==> config.mk <==
export PLATFORM = asap7
export DESIGN_NAME = n_any_gate_serial
export DESIGN_NICKNAME = d
export VERILOG_FILES = /design/src/rtl/n_any_gate_pkg.sv /design/src/rtl/n_any_gate_slice.sv /design/src/rtl/n_any_gate_serial.sv
export SDC_FILE = /design/constraint.sdc
export NUM_CORES = 1
export LEC_CHECK = 0
export BUFFER_PORTS_ARGS = -buffer_cell BUFx2_ASAP7_75t_R
export CELL_PAD_IN_SITES_DETAIL_PLACEMENT = 0
export CELL_PAD_IN_SITES_GLOBAL_PLACEMENT = 1
export CORE_MARGIN = 1
export CORE_UTILIZATION = 25
export CORNER = BC
export CTS_CLUSTER_DIAMETER = 30
export CTS_CLUSTER_SIZE = 14
export DETAILED_ROUTE_END_ITERATION = 6
export GPL_TIMING_DRIVEN = 0
export HOLD_SLACK_MARGIN = 6.0
export MAX_ROUTING_LAYER = M5
export PLACE_DENSITY = 0.61
export SYNTH_ARGS = -nofsm -noshare
export SYNTH_HDL_FRONTEND = slang
export SYNTH_SLANG_ARGS = --single-unit
==> constraint.sdc <==
# times in ps, capacitances in fF
create_clock -name clk -period 390 [get_ports clk]
set_input_delay 0 -clock clk [delete_from_list [all_inputs] [get_ports clk]]
set_output_delay 0 -clock clk [all_outputs]
set_load 1 [all_outputs]
==> src/rtl/n_any_gate_pkg.sv <==
// Shared types and helpers for the serial N-input selectable gate.
package n_any_gate_pkg;

  // Gate operation encoding carried on gate_select.
  typedef enum logic [1:0] {
    GATE_AND  = 2'b00,
    GATE_XOR  = 2'b01,
    GATE_XNOR = 2'b10,
    GATE_OR   = 2'b11
  } gate_sel_t;

  // Controller states.
  typedef enum logic [1:0] {
    IDLE = 2'b00,
    RUN  = 2'b01,
    DONE = 2'b10
  } state_t;

  // Accumulator start value: 1 for AND, 0 for XOR/XNOR/OR.
  function automatic logic identity(gate_sel_t sel);
    return (sel == GATE_AND);
  endfunction

endpackage

==> src/rtl/n_any_gate_slice.sv <==
// Combinational reduction of one W-bit slice under the selected gate.
// XNOR reduces as XOR; the final inversion happens once at the output.
module n_any_gate_slice
  import n_any_gate_pkg::*;
#(
  parameter int unsigned W = 2
) (
  input  logic [W-1:0] i_slice,
  input  gate_sel_t    i_sel,
  output logic         o_red
);

  // Select the slice reduction for the active gate.
  always_comb begin
    o_red = ^i_slice;
    unique case (i_sel)
      GATE_AND: o_red = &i_slice;
      GATE_OR:  o_red = |i_slice;
      default:  o_red = ^i_slice;
    endcase
  end

endmodule

==> src/rtl/n_any_gate_serial.sv <==
// Multi-cycle N-input selectable gate: reduces the operand W bits per cycle
// between two valid/ready handshakes. All handshake outputs are registered.
module n_any_gate_serial
  import n_any_gate_pkg::*;
#(
  parameter int unsigned N          = 8,
  parameter int unsigned W          = 2,
  parameter bit          EARLY_EXIT = 1'b0
) (
  input  logic         clk,
  input  logic         rst,
  input  logic         in_valid,
  output logic         in_ready,
  input  logic [N-1:0] gate_in,
  input  logic [1:0]   gate_select,
  output logic         out_valid,
  input  logic         out_ready,
  output logic         gate_out
);

  localparam int unsigned NumSlices = N / W;
  localparam int unsigned CntW      = $clog2(NumSlices) + 1;
  localparam logic [CntW-1:0] LastCnt = CntW'(NumSlices - 1);

  state_t          r_state;
  gate_sel_t       r_sel;
  logic [N-1:0]    r_opnd;
  logic [CntW-1:0] r_cnt;
  logic            r_acc;
  logic            r_in_ready;
  logic            r_out_valid;
  logic            r_gate_out;

  logic            w_slice_red;
  logic            w_acc_next;
  logic            w_absorb;
  logic            w_last_slice;

  n_any_gate_slice #(
    .W (W)
  ) u_slice (
    .i_slice (r_opnd[W-1:0]),
    .i_sel   (r_sel),
    .o_red   (w_slice_red)
  );

  // Fold the current slice into the accumulator and detect absorbing values.
  always_comb begin
    w_acc_next = r_acc ^ w_slice_red;
    w_absorb   = 1'b0;
    unique case (r_sel)
      GATE_AND: begin
        w_acc_next = r_acc & w_slice_red;
        w_absorb   = ~w_acc_next;
      end
      GATE_OR: begin
        w_acc_next = r_acc | w_slice_red;
        w_absorb   = w_acc_next;
      end
      default: begin
        w_acc_next = r_acc ^ w_slice_red;
        w_absorb   = 1'b0;
      end
    endcase
  end

  // RUN ends on the final slice, or on an absorbing value when early exit is on.
  assign w_last_slice = (r_cnt == LastCnt) || (EARLY_EXIT && w_absorb);

  // Controller FSM with datapath registers and registered handshake outputs.
  always_ff @(posedge clk or posedge rst) begin
    if (rst) begin
      r_state     <= IDLE;
      r_sel       <= GATE_AND;
      r_opnd      <= '0;
      r_cnt       <= '0;
      r_acc       <= 1'b0;
      r_in_ready  <= 1'b1;
      r_out_valid <= 1'b0;
      r_gate_out  <= 1'b0;
    end else begin
      unique case (r_state)
        IDLE: begin
          if (in_valid) begin
            r_opnd     <= gate_in;
            r_sel      <= gate_sel_t'(gate_select);
            r_acc      <= identity(gate_sel_t'(gate_select));
            r_cnt      <= '0;
            r_in_ready <= 1'b0;
            r_state    <= RUN;
          end
        end
        RUN: begin
          r_acc  <= w_acc_next;
          r_opnd <= r_opnd >> W;
          r_cnt  <= r_cnt + 1'b1;
          if (w_last_slice) begin
            r_out_valid <= 1'b1;
            r_gate_out  <= (r_sel == GATE_XNOR) ? ~w_acc_next : w_acc_next;
            r_state     <= DONE;
          end
        end
        DONE: begin
          // A new operand is only taken once back in IDLE.
          if (out_ready) begin
            r_out_valid <= 1'b0;
            r_in_ready  <= 1'b1;
            r_state     <= IDLE;
          end
        end
        default: begin
          r_out_valid <= 1'b0;
          r_in_ready  <= 1'b1;
          r_state     <= IDLE;
        end
      endcase
    end
  end

  assign in_ready  = r_in_ready;
  assign out_valid = r_out_valid;
  assign gate_out  = r_gate_out;

endmodule

---- Yosys cells after proc, flatten, opt, wreduce, memory -nomap -nowiden ----
Cells that the tools add are included.
word-level totals
  output and inout port bits .............. 3
  memory bits (read-only) ................. 0
  input bits .............................. 14
  bits in latches ......................... 0
  flip-flop bits (word level) ............. 19
  bits in writable memories ............... 0
  memories kept ........................... 0
operators by class
  reductions and logical operators ........ 13
  mux-type cells .......................... 19
  shift operators ......................... 0
  order comparisons ....................... 0
  $mul .................................... 0
  bitwise operators ....................... 6
  div/mod/pow operators ................... 0
  equal/unequal tests ..................... 8
  add/sub/neg operators ................... 1
operator list
  cell                 count
  $pmux 8 s2           1
  $reduce_and 3->1     3
  $mux 8               1
  $reduce_and 2->1     4
  $eq 2x2->1 const B   3
  $logic_not 2->1      3
  $mux 1               6
  $mux 2               3
  $ne 2x2->1 const B   3
  $pmux 1 s2           3
  $pmux 1 s3           2
  $pmux 2 s3           1
  $pmux 3 s2           1
  $add 3x1->3 const B  1
  $eq 3x2->1 const B   1
  $mux 3               1
  $not 1->1            3
  $eq 2x1->1 const B   1
  $reduce_bool 2->1    1
  $reduce_or 2->1      1
  $reduce_xor 2->1     1
  $and 1x1->1          1
  $or 1x1->1           1
  $xor 1x1->1          1

---- Depth between registers and ports, before layout ----
Gate-level depths: netlist of run 1.
  word-level depth ........................ 6
  mapped depth ............................ 5
  depth with buffers taken out ............ 4

---- By module ----
A second synthesis of run 1 with hierarchy kept.
second synthesis, totals
  cell total of the unflattened synthesis .. 116
  area total of the unflattened synthesis .. 15.834 um^2
by module, submodules not included
  module             area each (um^2)  cells each  instances
  n_any_gate_serial  15.134            111         1
  n_any_gate_slice   0.700             5           1

---- Worst setup path after synthesis of run 1 ----
No wires, ideal clock.
  path kind ............................... reg2reg
  from .................................... register r_state[1]
  to ...................................... register r_gate_out (netlist: gate_out)
  buffers on the path ..................... 1
  cell stages (with the launch flop) ...... 6
  clock period less this slack ............ 169.0 ps
  slack ................................... 221.0 ps
  arrival ................................. 163.1 ps
  path through ............................ DFFASRHQNx1 -> BUFx6f -> INVx8 -> OR5x1 -> OR5x1 -> OA211x2
between the ends
  word-level cells in the longest chain between the ends .. 2
RTL lines
  what                        RTL line                  text
  from (decl)                 n_any_gate_serial.sv:25   state_t r_state;
  from (signal assigned)      n_any_gate_serial.sv:73   r_state <= IDLE;
  from (signal assigned)      n_any_gate_serial.sv:90   r_state <= RUN;
  from (signal assigned)      n_any_gate_serial.sv:100  r_state <= DONE;
  $eq 2x1->1                  n_any_gate_serial.sv:82   unique case (r_state)
  $reduce_and 2->1 (no line)  n/a
  to (signal assigned)        n_any_gate_serial.sv:99   r_gate_out <= (r_sel == GATE_XNOR) ? ~w_acc_next : w_acc_next;
  to (decl)                   n_any_gate_serial.sv:32   logic r_gate_out;
Every way passes these cells.
A chain may end at the register's enable or synchronous reset.

---- Worst setup path after layout of run 1 ----
Ends and elaborated chain as after synthesis.

==> results of run 1 <==
## metal layers
layer,part of all wire,routed length (um),vias to the layer above,GRT usage
M1,-,-,486,-
M2,0.41,125,697,0.0901
M7,0,0,-,-
M5,0.030,9,0,0.0110
M4,0.059,18,11,0.0143
M3,0.49,149,50,0.0858
M6,0,0,0,-
## kinds of logic (layout without fill, tap and decap cells)
logic type / Yosys count / after routing / share of synthesized area
compound gates: 34 / 34 / 0.259
simple gates: 25 / 25 / 0.162
buf+inv: 24 / 77 / 0.0870
flops: 19 / 19 / 0.478
other cells: 1 / 19 / 0.00290
xor+xnor: 1 / 1 / 0.0106
## power by group
group / leakage [uW] / internal [uW] / switching (uW)
Sequential: 0.00219 / 123 / 34.3
Combinational: 0.00739 / 128 / 108
Clock: 0.000196 / 12.2 / 26.1
## stage by stage
stage | total power [uW] | util | setup WS (ps) | area (um^2) | hold slack [ps]
6_report | 432 | 0.366 | 205 | 21.4 | 7.85
5_1_grt | 449 | 0.366 | 200 | 21.4 | 7.49
4_1_cts | 435 | 0.366 | 206 | 21.4 | 7.66
3_5_place_dp | 384 | 0.320 | 213 | 18.7 | 17.4
3_3_place_gp | 383 | 0.320 | 214 | 18.7 | 17.5
2_1_floorplan | 354 | - | 221 | 15.9 | 4.57
## critical path, cell delays in order (launching register included)
cell and delay (ps):
DFFASRHQNx1_ASAP7_75t_R 47, BUFx6f_ASAP7_75t_R 19, INVx8_ASAP7_75t_R 8, OR5x1_ASAP7_75t_R 44
OR5x1_ASAP7_75t_R 33, OA211x2_ASAP7_75t_R 26
## sequential cells by signal, summed over array words and instances, names as in the netlist
signal / flops
r_opnd: 8
r_sel: 2
in_ready: 1
r_state: 2
r_cnt: 3
r_acc: 1
out_valid: 1
gate_out: 1
## worst max-delay path by stage
stage / start / end / slack (ps) / cells after the start
floorplan: r_state[1] / gate_out / 221 / 5
global placement: r_state[1] / gate_out / 214 / 5
detailed placement: r_state[1] / gate_out / 213 / 5
CTS: r_state[0] / r_acc / 206 / 4
global route: r_state[0] / r_acc / 200 / 4
finish: r_state[1] / gate_out / 205 / 5
## Yosys cell counts (all sizes together)
| cell | number |
|---|---|
| OR4 | 1 |
| OR5 | 2 |
| AND3 | 4 |
| AO22 | 1 |
| AO21 | 5 |
| AO221 | 1 |
| AOI21 | 6 |
| AND4 | 1 |
| OR2 | 1 |
| AO32 | 4 |
| TIEHI | 1 |
| DFFASRHQN | 19 |
| AOI221 | 1 |
| OR3 | 7 |
| AND2 | 2 |
| NOR2 | 4 |
| NAND2 | 3 |
| OA211 | 8 |
| INV | 21 |
| BUF | 3 |
| XNOR2 | 1 |
| OA21 | 5 |
| OAI21 | 2 |
| OAI22 | 1 |
## layout make-up
type / instances / area [um^2] / share of cell area
Inverter: 21 / 1.02 / 0.0477
Clock buffer: 3 / 0.219 / 0.0102
Tie cell: 19 / 0.831 / 0.0389
Buffer: 3 / 0.292 / 0.0136
Tap cell: 56 / 1.63 / 0.0764
Timing Repair Buffer: 49 / 3.57 / 0.167
Clock inverter: 1 / 0.0875 / 0.00409
Sequential cell: 19 / 7.20 / 0.337
Multi-Input combinational cell: 60 / 6.52 / 0.305
==> qor.yml, run 1 <==
run_status: "finished clean"
worstHoldStart: "gate_select[0]"
synthDistinctLibCells: 28
crit_required_ps: 422
io_pins: 17
path_clk_slew_ps: 29
layout_worst_path_cycle_share: 0.475
worst_ir_drop_on_vdd_mv: 4.31
first_global_vias: 1211
chipHeight_um: 9.77
cap_violations: 0
rsz0062_at_grt: "false"
floorplan.die_area_um2: 95.4
routed_via_density: 5.39
start_kind: "register"
area_growth_synth_to_finish_pct: 41.8
r2r_slack_ps: 205
clk-insertion-delay-late_ps: 36
ff2ff_path_depth: 5
synth-seq-cells: 19
first_iter_violations: 19
fp.dieW_um: 9.77
tritoncts_num_sinks: 19
fillers: 292
cells_after_synth: 104
tritoncts.num_buffers: 3
drt_wl_total_um: 303
fin_crit_ps: 185
timing.clock.skew_ps: 4.02
critical_path.max_fanout: 10
hpwl_um: 213
final_cell_mix: "BUFx2_ASAP7_75t_R (54), INVx1_ASAP7_75t_R (20), DFFASRHQNx1_ASAP7_75t_R (19), TIEHIx1_ASAP7_75t_R (19), OA211x2_ASAP7_75t_R (8)"
starting_density: 0.258
synth.top_cell.area_share: 0.478
gp_congestion: 0.551
layout_commonest_cell: "BUFx2_ASAP7_75t_R"
synth_area_leaders: "DFFASRHQNx1_ASAP7_75t_R (48%), OA211x2_ASAP7_75t_R (6.2%), INVx1_ASAP7_75t_R (5.8%)"
postCtsSetupRepairBufs: 0
route.antenna.remaining_nets: 0
drt-pass1-iter-count: 3
final_cells: 231
cts_tree: "done"
grtUsageTotal: 0.0541
maxSlewHeadroom: 0.623
worst_hold_path.endpoint: "r_acc"
netlist_area_pre_place_um2: 15.1
place_inst: 194
clock_tree.htree_level_count: 1
postCtsHoldBufs: 33
worst_hold_path_type: "in -> reg"
synth_top_cell_by_area: "DFFASRHQNx1_ASAP7_75t_R"
fp.coreArea_um2: 58.4
drt-wirelength-per-cell_um: 1.31
grt_max_degree: 20
power_leakage_uw: 0.00978
grt_pass1_wl_um: 524
cp-end-kind: "register"
synth_warnings: 1
grt-ovfl-total: 0
power.density_mw_per_mm2: 20200
timing_worst_slew_pin_value_ps: 121
setup_tns_ps: 0
syn_area_per_cell_um2: 0.145
timing.setup.critical_path_class: "reg -> reg"
post-route-drc-count: 0
fraction_of_the_yosys_area_taken_by_sequential_cells: 0.478
achievable-frequency_ghz: 5.39
drive_gt1_frac: 0.457
max-clock-path-buffers: 2
diodes: 0
r2r_end: "gate_out"
finalHoldViolCount: 0
detailroute.via_count: 1244
io_buffer_count: 16
r2r_start: "r_state[1]"
finalNetCount: 190
clock_tree.root_cell: "BUFx2_ASAP7_75t_R"
finalSetupViolCount: 0
arrival_ps: 217
report.final.slew_viol_count: 0
min_path_cells: 5
floorplan.rows: 28
cts.repair.resized: 0
Power figures use the tool's default switching activity.
==> inputs of run 2 (changes only) <==
Settings changed: PLACE_DENSITY 0.61 to 0.63.
Clock period 390 ps to 160 ps, I/O delays scaled along.
==> run 2 against run 1 <==
Design area up 5.2%. Register-to-register slack got worse by 200 ps. First-iteration DRC count grew 110%. Critical path depth is 1 lower. Sequential share of layout area shrank 1.7 points. Flip-flop and latch count did not move. Power grew to 2.6 times the previous value.
==> qor.yml, run 2 (synthesis gave the netlist of run 1 again) <==
achievable-frequency_ghz: 6.27  # +16%
routed_via_density: 5.35  # -0.61%
route.antenna.remaining_nets: 0  # unchanged
crit_required_ps: 183  # -238 ps
fp.dieW_um: 9.77  # unchanged
power.density_mw_per_mm2: 50700  # +150%
floorplan.die_area_um2: 95.4  # unchanged
first_global_vias: 1262  # +4.2%
diodes: 0  # unchanged
detailroute.wirelength.m3_um: 171  # +15%
rsz0062_at_grt: "true"
cap_violations: 0  # unchanged
detailroute.via_count: 1290  # +3.7%
timing.clock.skew_ps: 2.82  # -1.20 ps
m4RoutedLength_um: 15  # -17%
cts_tree: "done"
tritoncts_num_sinks: 19  # unchanged
start_kind: "register"
arrival_ps: 183  # -34 ps
grt_max_degree: 20  # unchanged
starting_density: 0.258  # unchanged
max-clock-path-buffers: 2  # unchanged
grt_pass1_wl_um: 550  # +5.0%
layout_commonest_cell: "BUFx2_ASAP7_75t_R"
setup_tns_ps: 0  # unchanged
fin_crit_ps: 159  # -26.0 ps
timing_worst_slew_pin_value_ps: 125  # +4.37 ps
drt_wl_total_um: 327  # +7.9%
layout_top_registers: "r_opnd: 8 flops, r_cnt: 3 flops"
cp-end-kind: "register"
path_clk_slew_ps: 25  # -4 ps
clock_tree.htree_level_count: 1  # unchanged
fp.coreArea_um2: 58.4  # unchanged
wl_m2_um: 130  # +4.0%
area_growth_synth_to_finish_pct: 49.1
critical_path.max_fanout: 5  # -5
io_pins: 17  # unchanged
report.final.slew_viol_count: 0  # unchanged
run_status: "finished clean"
power_leakage_uw: 0.0112  # +14%
finalSetupViolCount: 0  # unchanged
clock_tree.root_cell: "BUFx2_ASAP7_75t_R"
tritoncts.num_buffers: 3  # unchanged
drive_gt1_frac: 0.492  # +0.0347
critical_path.cell_chain: "BUFx3, OR3x4, OA211x2, AOI21x1"
gp_congestion: 0.526  # -4.5%
maxSlewHeadroom: 0.609  # -0.0136
timing.setup.critical_path_class: "reg -> reg"
grt-ovfl-total: 0  # unchanged
hpwl_um: 224  # +5.1%
drt-wirelength-per-cell_um: 1.36  # +3.4%
worst_hold_path_type: "in -> reg"
finalNetCount: 200  # +5.3%
post-route-drc-count: 0  # unchanged
largest_reg_flops: 8  # unchanged
clk-insertion-delay-late_ps: 34  # -2 ps
hold_slack_ps: 7.25  # -0.604 ps
grtUsageTotal: 0.0574  # +0.00329
worst_ir_drop_on_vdd_mv: 7.29  # +69%
final_cell_mix: "BUFx2_ASAP7_75t_R (51), INVx1_ASAP7_75t_R (19), DFFASRHQNx1_ASAP7_75t_R (19), TIEHIx1_ASAP7_75t_R (19), BUFx3_ASAP7_75t_R (11)"
first_iter_violations: 39  # +20
io_buffer_count: 16  # unchanged
chipHeight_um: 9.77  # unchanged
crit_path_top_delay_cell: "DFFASRHQNx1_ASAP7_75t_R"
layout_worst_path_cycle_share: 0.996  # +0.521
drt-pass1-iter-count: 2  # -1
slowest_stage_delay_cp_ps: 58  # +11 ps
floorplan.rows: 28  # unchanged
finalHoldViolCount: 0  # unchanged
max_flop_register: "r_opnd"
## run 2: cell count changes in the layout (fill, tap and decap cells not counted), sizes merged
cell	change
BUF	+11
INV	-1
## run 2: where the power goes
part | leakage (uW) | total, uW | switching [uW] | internal, uW
clock | 0.000174 | 90.6 | 57.1 | 33.5
combinational | 0.00882 | 670 | 290 | 380
sequential | 0.00219 | 379 | 79.8 | 299
## run 2: final cells by class
cell class | count | area [um^2]
flip-flops and latches | 19 | 7.20
clock buffers | 4 | 0.292
tie cells | 19 | 0.831
multi-input cells | 60 | 6.52
well taps | 56 | 1.63
plain buffers | 3 | 0.321
inverters | 21 | 1.04
fillers | 333 | 35.9
repair buffers | 59 | 4.65
## run 2: worst paths after layout
path,slack [ps],from,depth (start not counted),endpoint
worst min-delay path,7,gate_select[1],5,r_acc
max in group asynchronous,97,rst,4,in_ready
worst max-delay path,0.6,r_state[0],4,r_opnd[5]
worst min register to register,39,r_opnd[5],1,r_opnd[5]
min in group asynchronous,15,rst,4,r_sel[0]
worst max register to register,0.6,r_state[0],4,r_opnd[5]
## run 2: timing repair
| action | in CTS | in global routing |
|---|---|---|
| pin swaps | 3 | 3 |
| gates cloned | 0 | 0 |
| hold endpoints to repair | 33 | 0 |
| setup endpoints to repair | 11 | 10 |
| hold buffers | 31 | 0 |
| setup buffers | 7 | 5 |
| resized for setup | 3 | 0 |
## run 2: critical path: cells and delay by family (launching register included)
kind,cells,cell delay [ps]
AO/OA/AOI/OAI,2,37
flip-flops,1,58
buffers and inverters,1,22
AND/OR/NAND/NOR,1,32
## run 2: routing by layer
layer | up-vias | part of all wire | GRT usage
M1 | 506 | - | -
M2 | 723 | 0.40 | 0.0901
M3 | 46 | 0.52 | 0.0945
M4 | 15 | 0.046 | 0.0160
M5 | 0 | 0.031 | 0.0123
M6 | 0 | 0 | -
M7 | - | 0 | -
## run 2: metrics by stage
step            util  instances  cell area [um^2]  total power (uW)  setup slack, ps
6_report       0.385        241              22.5              1140            0.609
5_1_grt        0.385        241              22.5              1180            -2.82
4_1_cts        0.377        236              22.0              1110            -3.35
3_5_place_dp   0.320        194              18.7               941            -16.9
3_3_place_gp   0.320        194              18.7               930            -15.0
2_1_floorplan      -        122              15.9               862            -3.48
==> inputs of run 3 (changes only) <==
Settings changed: CAP_MARGIN from default to 20, CELL_PAD_IN_SITES_DETAIL_PLACEMENT 0 to 1, CELL_PAD_IN_SITES_GLOBAL_PLACEMENT 1 to 2, PLACE_DENSITY 0.63 to 0.7.
==> run 3 against run 2 <==
The flow now finishes with violations (negative setup slack). Register-to-register slack barely moved. Clock power barely moved. Highest routed layer unchanged. Die area did not move. Hold slack got worse by 0.13 ps.
==> qor.yml, run 3 (synthesis gave the netlist of run 1 again) <==
run_status: "finished, violations left"
failed_checks: "negative setup slack"
placed_cell_area_um2: 18.7  # unchanged
diodes: 0  # unchanged
r2r_slack_ps: -0.2  # about the same
power.density_mw_per_mm2: 50000  # -1.3%
final_critical_path_setup_slack_ps: -0.222  # -0.831 ps
path_clk_slew_ps: 25  # about the same
grt_pass1_wl_um: 590  # +7.3%
drt_wl_total_um: 352  # +7.6%
power_frac_seq: 0.341  # +0.008
critical_path.max_fanout: 5  # unchanged
grtUsageTotal: 0.0624  # +0.00502
drt-wirelength-per-cell_um: 1.48  # +9.0%
starting_density: 0.258  # unchanged
fp.coreArea_um2: 58.4  # unchanged
p_switching_uw: 423  # -0.77%
achievable-frequency_ghz: 6.24  # -0.52%
fin_crit_ps: 160  # +0.831 ps
layout_commonest_cell: "BUFx2_ASAP7_75t_R"
tritoncts.num_buffers: 3  # unchanged
clk-insertion-delay-late_ps: 34  # about the same
route.antenna.remaining_nets: 0  # unchanged
finalNetCount: 197  # -1.5%
start_kind: "register"
crit_required_ps: 193  # +10 ps
routed_via_density: 5.37  # +0.32%
timing_worst_slew_pin_value_ps: 124  # -0.847 ps
largest_reg_flops: 8  # unchanged
final_cell_area_um2: 22.1  # -1.9%
io_buffer_count: 16  # unchanged
max-clock-path-buffers: 2  # unchanged
power_leakage_uw: 0.0106  # -5.3%
timing.setup.critical_path_class: "reg -> reg"
rsz0062_at_grt: "true"
arrival_ps: 194  # +11 ps
grt-ovfl-total: 0  # unchanged
r2r_start: "r_opnd[0]"
share_comb_of_total_power: 0.577  # -0.011
layout_worst_path_cycle_share: 1.00  # +0.00519
drive_gt1_frac: 0.484  # -0.00838
detailroute.via_count: 1278  # -0.93%
internal-power_uw: 680  # -4.5%
max_flop_register: "r_opnd"
finalSetupViolCount: 1  # +1
grt_max_degree: 20  # unchanged
first_global_vias: 1304  # +3.3%
clock_tree.root_cell: "BUFx2_ASAP7_75t_R"
maxSlewHeadroom: 0.612  # +0.00265
netSwitchingFraction: 0.384  # +0.00912
floorplan.die_area_um2: 95.4  # unchanged
gp_congestion: 0.547  # +4.0%
cp-end-kind: "register"
worst_ir_drop_on_vdd_mv: 8.31  # +14%
report.final.slew_viol_count: 0  # unchanged
fp.dieW_um: 9.77  # unchanged
final_cell_mix: "BUFx2_ASAP7_75t_R (52), INVx1_ASAP7_75t_R (19), DFFASRHQNx1_ASAP7_75t_R (19), TIEHIx1_ASAP7_75t_R (19), BUFx3_ASAP7_75t_R (9)"
cts_tree: "done"
tritoncts_num_sinks: 19  # unchanged
cap_violations: 0  # unchanged
floorplan.rows: 28  # unchanged
worstHoldStart: "in_valid"
area_growth_synth_to_finish_pct: 46.3
io_pins: 17  # unchanged
timing.critical_path.from: "r_opnd[0]"
timing.clock.skew_ps: 2.62  # -0.199 ps
post-route-drc-count: 0  # unchanged
drt-pass1-iter-count: 2  # unchanged
utilization_of_the_core_after_routing: 0.378  # -0.00724
clock_tree.htree_level_count: 1  # unchanged
layout_top_registers: "r_opnd: 8 flops, r_cnt: 3 flops"
first_iter_violations: 20  # -49%
finalHoldViolCount: 0  # unchanged
worst_hold_path_type: "in -> reg"
clock_power_share: 0.082  # +0.002
chipHeight_um: 9.77  # unchanged
hpwl_um: 240  # +7.1%
[run 3: changes by cell type in the layout (fill, tap and decap cells not counted), sizes merged]
cell and change:
BUF -3
[run 3: final cells by class]
cell class | count | area [um^2]
Clock buffer | 4 | 0.292
Sequential cell | 19 | 7.20
Buffer | 3 | 0.350
Fill cell | 373 | 36.3
Inverter | 21 | 1.04
Tap cell | 56 | 1.63
Multi-Input combinational cell | 60 | 6.52
Tie cell | 19 | 0.831
Timing Repair Buffer | 56 | 4.20
[run 3: final timing paths]
| check | endpoint | cells past startpoint |
|---|---|---|
| setup / recovery | gate_out | 4 |
| hold / removal | r_acc | 4 |
| setup reg to reg | gate_out | 4 |
| hold reg to reg | r_opnd[3] | 1 |
| max in group asynchronous | in_ready | 4 |
| min in group asynchronous | r_opnd[0] | 4 |
[run 3: what timing repair did]
action,in CTS,in global routing
hold buffers,32,0
gates resized for setup,2,2
pin swaps,1,2
hold endpoints to repair,33,0
setup endpoints to repair,11,9
setup buffers,5,3
[run 3: power by group through the flow]
stage | clock (uW) | combinational [uW] | sequential [uW]
2_1_floorplan | 0 | 484 | 378
3_3_place_gp | 0 | 545 | 388
3_5_place_dp | 0 | 553 | 392
4_1_cts | 92.4 | 612 | 379
5_1_grt | 96.2 | 669 | 385
6_report | 90.3 | 637 | 376
[run 3: worst max-delay path, stage by stage, from the launching register on]
cell and delay, ps:
DFFASRHQNx1_ASAP7_75t_R 57, OA211x2_ASAP7_75t_R 27, OR2x2_ASAP7_75t_R 18, OR5x1_ASAP7_75t_R 31, OA211x2_ASAP7_75t_R 26
[run 3: metal layers]
metal / GRT usage / wire length, um
M7: - / 0
M6: - / 0
M5: 0.0110 / 10
M4: 0.0169 / 17
M3: 0.105 / 184
M2: 0.0977 / 139
[run 3: through the flow]
stage	hold slack [ps]	worst slack [ps]	setup TNS [ps]	total power, uW	instances
floorplan	4.57	-3.48	-3.81	862	122
global placement	17.4	-16.2	-105	933	194
detailed placement	17.6	-18.3	-130	945	194
CTS	7.15	-6.88	-6.88	1080	235
global route	8.02	-4.20	-18.3	1150	238
finish	7.12	-0.222	-0.222	1100	238
